===== config.mk =====
export PLATFORM = asap7
export DESIGN_NAME = tls_phase_scheduler
export DESIGN_NICKNAME = d
export VERILOG_FILES = /design/src/rtl/tls_pkg.sv /design/src/rtl/tls_phase_timer.sv /design/src/rtl/tls_phase_scheduler.sv
export SDC_FILE = /design/constraint.sdc
export NUM_CORES = 1
export LEC_CHECK = 0
export ABC_AREA = 1
export ABC_CLOCK_PERIOD_IN_PS = 220
export BUFFER_PORTS_ARGS = -buffer_cell BUFx2_ASAP7_75t_R
export CORE_UTILIZATION = 54
export CORNER = BC
export DETAILED_ROUTE_END_ITERATION = 8
export PLACE_DENSITY = 0.8
export REMOVE_ABC_BUFFERS = 1
export SLEW_MARGIN = 10
export SYNTH_ARGS = -nofsm -noshare
export SYNTH_HDL_FRONTEND = slang
export SYNTH_SLANG_ARGS = --single-unit

===== constraint.sdc =====
# times in ps, capacitances in fF
create_clock -name clk -period 220 [get_ports clk]
set_input_delay 11 -clock clk [delete_from_list [all_inputs] [get_ports clk]]
set_output_delay 11 -clock clk [all_outputs]
set_load 1 [all_outputs]

===== src/rtl/tls_pkg.sv =====
// Shared encodings for the two-approach phase scheduler: lamp codes and state codes.
package tls_pkg;

   localparam logic [2:0] LIGHT_G = 3'b100;
   localparam logic [2:0] LIGHT_Y = 3'b010;
   localparam logic [2:0] LIGHT_R = 3'b001;

   // Codes are fixed because they are exported on the debug phase port.
   typedef enum logic [2:0] {
      AG   = 3'd0,
      AY   = 3'd1,
      RR   = 3'd2,
      BG   = 3'd3,
      BY   = 3'd4,
      WALK = 3'd5
   } tls_state_t;

endpackage


===== src/rtl/tls_phase_timer.sv =====
// Phase timer: counts timebase ticks within the current phase, clears on phase
// change, optionally saturates, and flags when a programmed duration is reached.
module tls_phase_timer #(
   parameter int unsigned CNT_W = 8
) (
   input  logic             clk,
   input  logic             rst,
   input  logic             clr,
   input  logic             en,
   input  logic             sat_en,
   input  logic [CNT_W-1:0] sat_val,
   input  logic [CNT_W-1:0] cmp_val,
   output logic [CNT_W-1:0] count,
   output logic             expire
);

   // Tick counter: cleared on phase change, holds once the saturation value is reached.
   always_ff @(posedge clk) begin
      if (rst || clr) begin
         count <= '0;
      end else if (en && !(sat_en && (count == sat_val))) begin
         count <= count + CNT_W'(1);
      end
   end

   // Expiry is only meaningful on a tick edge.
   always_comb begin
      expire = en && (count == cmp_val);
   end

endmodule


===== src/rtl/tls_phase_scheduler.sv =====
// Two-approach intersection phase scheduler with demand-driven green arbitration,
// yellow and all-red clearance, and a latched pedestrian WALK phase.
module tls_phase_scheduler
   import tls_pkg::*;
#(
   parameter int unsigned GREEN_MIN = 4,
   parameter int unsigned GREEN_MAX = 10,
   parameter int unsigned YELLOW_T  = 2,
   parameter int unsigned ALLRED_T  = 1,
   parameter int unsigned WALK_T    = 3,
   parameter int unsigned CNT_W     = 8
) (
   input  logic       clk,
   input  logic       rst,
   input  logic       tick,
   input  logic       car_a,
   input  logic       car_b,
   input  logic       ped_req,
   output logic [2:0] LA,
   output logic [2:0] LB,
   output logic       walk,
   output logic [2:0] phase
);

   localparam logic [CNT_W-1:0] GMIN_LAST = CNT_W'(GREEN_MIN - 1);
   localparam logic [CNT_W-1:0] GMAX_LAST = CNT_W'(GREEN_MAX - 1);
   localparam logic [CNT_W-1:0] YEL_LAST  = CNT_W'(YELLOW_T - 1);
   localparam logic [CNT_W-1:0] RED_LAST  = CNT_W'(ALLRED_T - 1);
   localparam logic [CNT_W-1:0] WALK_LAST = CNT_W'(WALK_T - 1);

   tls_state_t       state, state_d;
   logic             next_dir, next_dir_d;
   logic             ped_pending, ped_pending_d;
   logic [CNT_W-1:0] timer;
   logic             expire;
   logic             in_green;
   logic [CNT_W-1:0] cmp_val;

   // Select the duration that ends the current phase; greens use the cap.
   always_comb begin
      in_green = (state == AG) || (state == BG);
      case (state)
         AY, BY:  cmp_val = YEL_LAST;
         RR:      cmp_val = RED_LAST;
         WALK:    cmp_val = WALK_LAST;
         default: cmp_val = GMAX_LAST;
      endcase
   end

   tls_phase_timer #(
      .CNT_W (CNT_W)
   ) u_timer (
      .clk     (clk),
      .rst     (rst),
      .clr     (state_d != state),
      .en      (tick),
      .sat_en  (in_green),
      .sat_val (GMAX_LAST),
      .cmp_val (cmp_val),
      .count   (timer),
      .expire  (expire)
   );

   // State, service direction and pedestrian latch registers.
   always_ff @(posedge clk) begin
      if (rst) begin
         state       <= RR;
         next_dir    <= 1'b0;
         ped_pending <= 1'b0;
      end else begin
         state       <= state_d;
         next_dir    <= next_dir_d;
         ped_pending <= ped_pending_d;
      end
   end

   // Next-state logic: green ends once min green has run, someone else is waiting,
   // and either own demand is gone or the cap is reached.
   always_comb begin
      state_d    = state;
      next_dir_d = next_dir;
      case (state)
         AG: if (tick && (timer >= GMIN_LAST) && (car_b || ped_pending) &&
                 (!car_a || (timer == GMAX_LAST)))
                state_d = AY;
         BG: if (tick && (timer >= GMIN_LAST) && (car_a || ped_pending) &&
                 (!car_b || (timer == GMAX_LAST)))
                state_d = BY;
         AY: if (expire) begin
                state_d    = RR;
                next_dir_d = 1'b1;
             end
         BY: if (expire) begin
                state_d    = RR;
                next_dir_d = 1'b0;
             end
         RR: if (expire) begin
                if (ped_pending)   state_d = WALK;
                else if (next_dir) state_d = BG;
                else               state_d = AG;
             end
         WALK: if (expire) state_d = next_dir ? BG : AG;
         default: state_d = RR;
      endcase
      // Entering WALK serves every request seen so far, including one on this edge.
      if ((state_d == WALK) && (state != WALK)) ped_pending_d = 1'b0;
      else                                      ped_pending_d = ped_pending | ped_req;
   end

   // Moore decode of lamp heads, walk indicator and debug phase.
   always_comb begin
      LA    = LIGHT_R;
      LB    = LIGHT_R;
      walk  = 1'b0;
      phase = state;
      case (state)
         AG:   LA = LIGHT_G;
         AY:   LA = LIGHT_Y;
         BG:   LB = LIGHT_G;
         BY:   LB = LIGHT_Y;
         WALK: walk = 1'b1;
         default: ;
      endcase
   end

endmodule


==> results of run 1 <==
==> kinds of logic (layout without fill, tap and decap cells) <==
kind of cell / count (synthesis) / count (layout) / synth area share (%)
buffers and inverters: 32 / 103 / 10.2
XOR/XNOR: 8 / 8 / 5.74
flip-flops: 13 / 13 / 17.0
AO/OA/AOI/OAI: 34 / 34 / 16.8
AND/OR/NAND/NOR: 97 / 97 / 50.3
==> state kept, by name, indices dropped and copies added (netlist names) <==
signal,cells
u_timer.count,8
phase,3
next_dir,1
ped_pending,1
==> stage by stage <==
stage	cells	area, µm²	total power, mW	setup WS, ps	TNS, ps
finish	301	30.0	0.882	-28.3	-222
detailed placement	279	27.7	0.701	-31.3	-247
global placement	279	27.7	0.694	-29.0	-227
CTS	291	29.1	0.820	-23.2	-178
global route	301	30.0	0.906	-36.9	-302
floorplan	177	21.3	0.539	-79.2	-756
==> cell usage in the layout, fill, tap and decap left out, types with 5 or more instances in the layout <==
cell type  instances
AO21x1             5
BUFx6f             8
NAND2x1           25
AND2x2             5
OAI21x1           14
XOR2x2             6
BUFx3             48
NOR3x1            10
INVx1             20
BUFx2             21
AOI21x1            7
NAND2x2            9
NOR2x1            25
DFFHQNx1          13
OA21x2             6
NOR2x2             8
NAND3x1            7
==> worst min path at each step <==
stage	startpoint	to	slack [ps]	cells after the start
finish	ped_req	ped_pending	8	3
global placement	rst	phase[2]	25	2
detailed placement	rst	phase[2]	25	2
floorplan	rst	phase[2]	7	1
global route	ped_req	ped_pending	7	3
CTS	rst	phase[2]	0.02	3
==> critical path, cell delays in order (launching register included) <==
cell      delay [ps]
DFFHQNx1          42
BUFx6f            19
INVx6              8
NAND3x2           19
NAND2x2           12
XOR2x2            29
NAND2x2            9
NOR2x2            16
NAND2x2           13
INVx2              7
NOR2x1             9
AOI21x1           10
OAI21x1            9
BUFx6f            18
NOR3x1            11
==> metal layers <==
layer	up-vias	GRT usage, %	wire length [µm]	share of wire, %
M4	13	2.46	43	9.0
M2	886	19.0	173	36
M1	721	-	-	-
M7	-	0	0	0
M5	0	1.39	7	1.5
M3	90	18.2	253	53
M6	0	0	0	0
==> layout make-up <==
type / instances / area [µm²]
Clock buffer: 4 / 0.452
Timing Repair Buffer: 74 / 6.68
Tap cell: 46 / 1.34
Sequential cell: 13 / 3.79
Fill cell: 193 / 9.59
Inverter: 25 / 1.30
Multi-Input combinational cell: 139 / 16.4
==> power by group <==
group	internal, mW	switching, mW
combinational	0.295	0.383
clock	0.0490	0.0357
sequential	0.109	0.00949
==> timing repair <==
item,CTS,global route
endpoints found under the setup margin,8,9
pin swaps,11,11
endpoints found under the hold margin,2,1
hold buffers,2,1
setup buffers,6,9
resized for setup,6,0
==> metrics, run 1 <==
post-synth top area share between 10% and 20%; site row count 23; run status complete, but fails checks; Pwr Density 29400 mW/mm²; Clock Pin Slew Worst Setup and Hold Paths 21 ps; Root Driver BUFx2; CTS H-Tree Depth 1; CTS max path bufs 2; Max Cap Viol 0; VDD IR max roughly 0.013 V; Primary FF master, synth DFFHQNx1; Hold Slack a little under 8 ps; Die Y ~8.4 µm; share of layout cells above drive strength 1 between 40% and 50%; DP HPWL 369 µm; CP arrival about 270 ps; Antenna Cells 0; RSZ-0062 raised after global routing yes; Final WS setup -28.3 ps; final setup vio count 10; sequential fraction of the synthesis area around 17%; total die area ~70 µm²; CTS Buf Count 3; Yosys cell types 30; failing checks negative setup slack; vias in the first global route roughly 1700; Critical Path Start phase[0]; fin crit share 113%; RR Startpoint phase[0]; Avg Vias per Cell approximately 5.7; Final nets between 200 and 300; Yosys top cell by area DFFHQNx1; antenna-violating nets left 0; kind of critical path reg2reg; r2r setup slk -28 ps; crit path capture u_timer.count[0]; post-layout util approximately three quarters; WP data required around 240 ps; TritonCTS clock tree built; DRT iter0 DRCs 9; Clock Latency Late Sink 33 ps; r2r endpoint u_timer.count[0]; Avg WL per Cell between 1.5 and 2 µm; largest net degree at the start of global routing 9; LEAKAGE between 20 and 25 nW; synthesized flop and latch total 13; Via Count roughly 1700; Routed WL ~480 µm; core area 39.6 µm²; crit end category register; Clock Skew approximately 2 ps; async set or reset register ratio after synthesis 0%; Top Ports 16; # port buffers 15; r2r worst-path depth 14; GP Congestion ~0.54; final hold vios 0; CP startpoint kind register; first-pass GRT wire length ~750 µm; Syn Inst Count about 180; syn avg cell area 0.121 µm²; aggregate global-route resource usage roughly 8.5%; FMAX around 4.0 GHz; grt total ovfl 0; yosys warns 1; Initial Util between 50% and 60%; Area contributors post-synth DFFHQNx1, NAND2x1, NOR2x1; top post-synthesis cells by count NAND2x1, NOR2x1, INVx1, OAI21x1, DFFHQNx1; final routed DRC violation total 0; min-delay worst type in2reg; DRT Pass-1 Iters 3; die extent in x 8.43 µm; Syn-to-layout area delta 34.1%; Max Slew Vio Count 0; slew margin rel. 85.2%; clk sink count 13; Final min period 248 ps; crit path max fanout 8; Mapped Area 22.4 µm²; worst slew pin tran 47.5 ps
Note: power is estimated with default switching activity, not from simulation.
==> run 2, diff against run 1 <==
Settings changed: PLACE_DENSITY 0.8 to default, PLACE_DENSITY_LB_ADDON from default to 0.12.
==> metrics, run 2 (same netlist as run 1, synthesis figures left out) <==
Max Cap Viol 0 (unchanged); internal power 432 µW (-4.9%); DRT iter0 DRCs 9 (unchanged); FMAX 3.93 GHz (-2.3%); vias in the first global route 1759 (+5.6%); CP arrival 283 ps (+12 ps); Avg WL per Cell 1.56 µm (-1.8%); largest net degree at the start of global routing 9 (unchanged); Clock Latency Late Sink 32 ps (about the same); r2r setup slk -34 ps (-6 ps); first-pass GRT wire length 786 µm (+4.2%); failing checks negative setup slack; Hold Slack 10.5 ps (+2.83 ps); CTS Buf Count 3 (unchanged); worst slew pin tran 49.0 ps (+1.46 ps); share of layout cells above drive strength 1 48.8% (+0.20 points); TritonCTS clock tree built; CP max stage cell DFFHQNx1; DRT Pass-1 Iters 2 (-1); antenna-violating nets left 0 (unchanged); WP data required 249 ps (+6 ps); # port buffers 15 (unchanged); Fin Setup TNS -271 ps (-48.7 ps); Clock Skew 2.89 ps (+0.898 ps); Placed Cells 283 (+1.4%); total die area 71.1 µm² (unchanged); Clock Pin Slew Worst Setup and Hold Paths 20 ps (about the same); Initial Util 56.5% (unchanged); Max Slew Vio Count 0 (unchanged); crit path max fanout 8 (unchanged); Clk pwr share 6.5% (-3.1 points); core area 39.6 µm² (unchanged); Avg Vias per Cell 5.73 (+0.83%); final hold vios 0 (unchanged); post-layout util 76.2% (+0.41 points); aggregate global-route resource usage 9.10% (+0.58 points); Die Y 8.43 µm (unchanged); Buf+Inv Stages, Crit Path 4 (unchanged); RSZ-0062 raised after global routing yes; grt total ovfl 0 (unchanged); worst-path cell chain BUFx6f > INVx6 > NAND3x2 > BUFx3 > NAND3x1 > NAND2x1 > NOR2x2 > NAND2x2 > BUFx3 > NAND2x1 > AOI21x1 > OAI21x1 > NAND2x2 > NOR3x1; Pwr Density 28600 mW/mm² (-2.6%); Via Count 1730 (+1.2%); # fillers 202 (+4.7%); Final WS setup -34.2 ps (-5.86 ps); run status complete, but fails checks; DP HPWL 386 µm (+4.5%); CTS H-Tree Depth 1 (unchanged); Psw 432 µW (+0.87%); kind of critical path reg2reg; clk sink count 13 (unchanged); Final nets 263 (+0.38%); Syn-to-layout area delta 34.8%; slew margin rel. 84.7% (-0.46 points); max reg flops 8 (unchanged); CTS max path bufs 2 (unchanged); final setup vio count 9 (-1); WL M4 30 µm (-30%); commonest non-fill, non-tap cell in the layout BUFx3; Gate power share 79.6% (+2.7 points); CP top delay family simple AND/OR/NAND/NOR gates; Reg with most FFs u_timer.count; site row count 23 (unchanged); GP Congestion 0.566 (+4.7%); min-delay worst type in2reg; post-route cell area 30.1 µm² (+0.54%); WL M2 150 µm (-13%); Root Driver BUFx2; final routed DRC violation total 0 (unchanged); Reg power frac 14.0% (+0.5 points); Routed WL 470 µm (-1.5%); post-route non-filler standard cell count 302 (+0.33%); Antenna Cells 0 (unchanged); switching share of power 50.0% (+1.5 points); LEAKAGE 23.0 nW (+2.0%); highest-count cells in the layout ignoring fill and taps BUFx3, NOR2x1, NAND2x1; die extent in x 8.43 µm (unchanged); slowest cell delay on critical path 46 ps (+5 ps); Top Ports 16 (unchanged); fin crit share 116% (+2.7 points); Design Power 863 µW (-2.1%); M3 routed WL 279 µm (+10%); crit end category register; pre-CTS setup slack -31.6 ps (-0.312 ps); Final min period 254 ps (+5.86 ps); VDD IR max 0.0104 V (-17%); CP startpoint kind register; Area after DPL 28.0 µm² (+1.1%)
## run 2: power groups by stage
| stage | Sequential [mW] | Clock (mW) | Combinational, mW |
|---|---|---|---|
| detailed placement | 0.123 | 0 | 0.596 |
| finish | 0.120 | 0.0560 | 0.687 |
| CTS | 0.121 | 0.0561 | 0.665 |
| global route | 0.121 | 0.0584 | 0.710 |
| floorplan | 0.154 | 0 | 0.384 |
| global placement | 0.123 | 0 | 0.591 |
## run 2: metal layers
layer | share of wire, % | GRT usage (%) | vias to the layer above
M1 | - | - | 723
M2 | 32 | 16.5 | 921
M3 | 59 | 22.5 | 75
M4 | 6.4 | 2.22 | 11
M5 | 1.9 | 2.27 | 0
M6 | 0 | 0 | 0
M7 | 0 | 0 | -
## run 2: worst reg2reg max path, stage delays in order (launching register included)
cell	delay, ps
DFFHQNx1	46
BUFx6f	17
INVx6	8
NAND3x2	13
BUFx3	18
NAND3x1	8
NAND2x1	14
NOR2x2	13
NAND2x2	19
BUFx3	18
NAND2x1	8
AOI21x1	12
OAI21x1	12
NAND2x2	26
NOR3x1	19
## run 2: worst paths after layout
path / start / to / depth (start not counted)
setup / recovery: phase[1] / u_timer.count[4] / 14
hold / removal: ped_req / ped_pending / 3
setup reg to reg: phase[1] / u_timer.count[4] / 14
hold reg to reg: u_timer.count[3] / u_timer.count[3] / 3
## run 2: final cells by class
| type | instances | area, µm² | area share [%] |
|---|---|---|---|
| clock buffers | 4 | 0.292 | 0.968 |
| inverters | 25 | 1.25 | 4.16 |
| multi-input cells | 139 | 16.5 | 54.9 |
| flip-flops and latches | 13 | 3.79 | 12.6 |
| well taps | 46 | 1.34 | 4.45 |
| repair buffers | 75 | 6.91 | 22.9 |
## run 2: repair_timing
item | in CTS | in global routing
endpoints found under the hold margin | 2 | 0
setup buffers | 10 | 2
endpoints found under the setup margin | 8 | 11
hold buffers | 3 | 0
resized for setup | 4 | 2
pin swaps | 10 | 8
==> run 3, diff against run 2 <==
Settings changed: GPL_TIMING_DRIVEN from default to 0.
==> metrics, run 3 (same netlist as run 1, synthesis figures left out) <==
run status complete, but fails checks; failing checks negative setup slack; Avg Vias per Cell 5.76 (+0.49%); Hold Path Origin rst; post-route cell area 26.8 µm² (-11%); crit end category register; Final min period 258 ps (+4.15 ps); Critical Path Start phase[0]; CTS Buf Count 3 (unchanged); Routed WL 394 µm (-16%); min-delay worst type in2reg; post-route non-filler standard cell count 267 (-12%); LEAKAGE 18.8 nW (-18%); slew margin rel. 85.1% (+0.44 points); WP data required 241 ps (-8 ps); first-pass GRT wire length 664 µm (-16%); Clock Latency Late Sink 32 ps (about the same); Clock Skew 2.17 ps (-0.720 ps); Clock Pin Slew Worst Setup and Hold Paths 20 ps (about the same); DRT Pass-1 Iters 2 (unchanged); Placed Cells 238 (-16%); DRT iter0 DRCs 13 (+4); Max Slew Vio Count 0 (unchanged); Initial Util 56.5% (unchanged); VDD IR max 0.00986 V (-5.0%); FMAX 3.87 GHz (-1.6%); Hold Slack 2.86 ps (-7.66 ps); Area after DPL 23.7 µm² (-15%); WL M4 21 µm (-30%); DP HPWL 313 µm (-19%); cell depth of the worst min-delay path 3 (unchanged); Final WS setup -38.3 ps (-4.15 ps); RR Startpoint phase[0]; Syn-to-layout area delta 19.9%; final hold vios 0 (unchanged); # port buffers 15 (unchanged); Die Y 8.43 µm (unchanged); highest-count cells in the layout ignoring fill and taps NOR2x1, NAND2x1, BUFx2; site row count 23 (unchanged); kind of critical path reg2reg; WL M2 142 µm (-5.3%); M3 routed WL 221 µm (-21%); register area 3.85 µm² (+1.5%); total die area 71.1 µm² (unchanged); # fillers 228 (+13%); TritonCTS clock tree built; Design Power 747 µW (-13%); Multi-input gate area 16.4 µm² (-0.79%); fin crit share 117% (+1.9 points); pre-CTS setup slack -106 ps (-74.4 ps); clk sink count 13 (unchanged); Via Count 1537 (-11%); max reg flops 8 (unchanged); antenna-violating nets left 0 (unchanged); Pwr Density 27900 mW/mm² (-2.7%); vias in the first global route 1513 (-14%); worst slew pin tran 47.6 ps (-1.40 ps); post-layout util 67.7% (-8.4 points); grt total ovfl 0 (unchanged); final routed DRC violation total 0 (unchanged); Fin Setup TNS -294 ps (-23.6 ps); Avg WL per Cell 1.48 µm (-5.2%); CTS max path bufs 2 (unchanged); CP startpoint kind register; Antenna Cells 0 (unchanged); CTS H-Tree Depth 1 (unchanged); crit path max fanout 8 (unchanged); r2r worst-path depth 13 (-1); die extent in x 8.43 µm (unchanged); Max Cap Viol 0 (unchanged); final setup vio count 10 (+1); GP Congestion 0.494 (-13%); RSZ-0062 raised after global routing yes; aggregate global-route resource usage 7.47% (-1.6 points); Top Ports 16 (unchanged); share of layout cells above drive strength 1 42.5% (-6.3 points); CP arrival 279 ps (-4 ps); core area 39.6 µm² (unchanged); largest net degree at the start of global routing 9 (unchanged); Final nets 228 (-13%); Reg with most FFs u_timer.count; Root Driver BUFx2
[run 3: report_power, final]
group          internal, mW  total (mW)  switching (mW)
clock network        0.0243      0.0570          0.0327
registers             0.112       0.133          0.0213
logic                 0.214       0.557           0.343
[run 3: final cells by class]
type                    count  area share, %
clock buffers               4           1.09
inverters                  25           4.62
multi-input cells         139           61.3
flip-flops and latches     13           14.4
well taps                  46           5.01
repair buffers             40           13.7
[run 3: what timing repair did]
action,in CTS,in global routing
pin swaps,16,16
setup buffers,16,7
gates resized for setup,5,5
endpoints found under the setup margin,13,12
endpoints found under the hold margin,2,0
hold buffers,2,0
[run 3: path summary, 6_finish.rpt]
path / slack, ps / endpoint
worst min register to register: 66 / u_timer.count[4]
worst max register to register: -38 / u_timer.count[1]
worst min-delay path: 3 / phase[2]
worst max-delay path: -38 / u_timer.count[1]
[run 3: worst max-delay path, cell delays in order, from the launching register on]
cell and delay [ps]:
DFFHQNx2 52, BUFx6f 21, NAND3x2 20, NAND2x2 13, XOR2x2 28, NAND2x2 9, NOR2x2 16, NAND2x2 14
INVx2 8, NOR2x1 9, AOI21x1 10, OAI21x1 9, BUFx6f 17, NOR3x1 11
[run 3: layer usage]
layer	up-vias	track usage, %	part of all wire [%]
M3	43	17.2	56
M5	0	1.83	2.3
M6	0	0	0
M1	653	-	-
M4	11	1.92	5.3
M2	830	14.9	36
M7	-	0	0
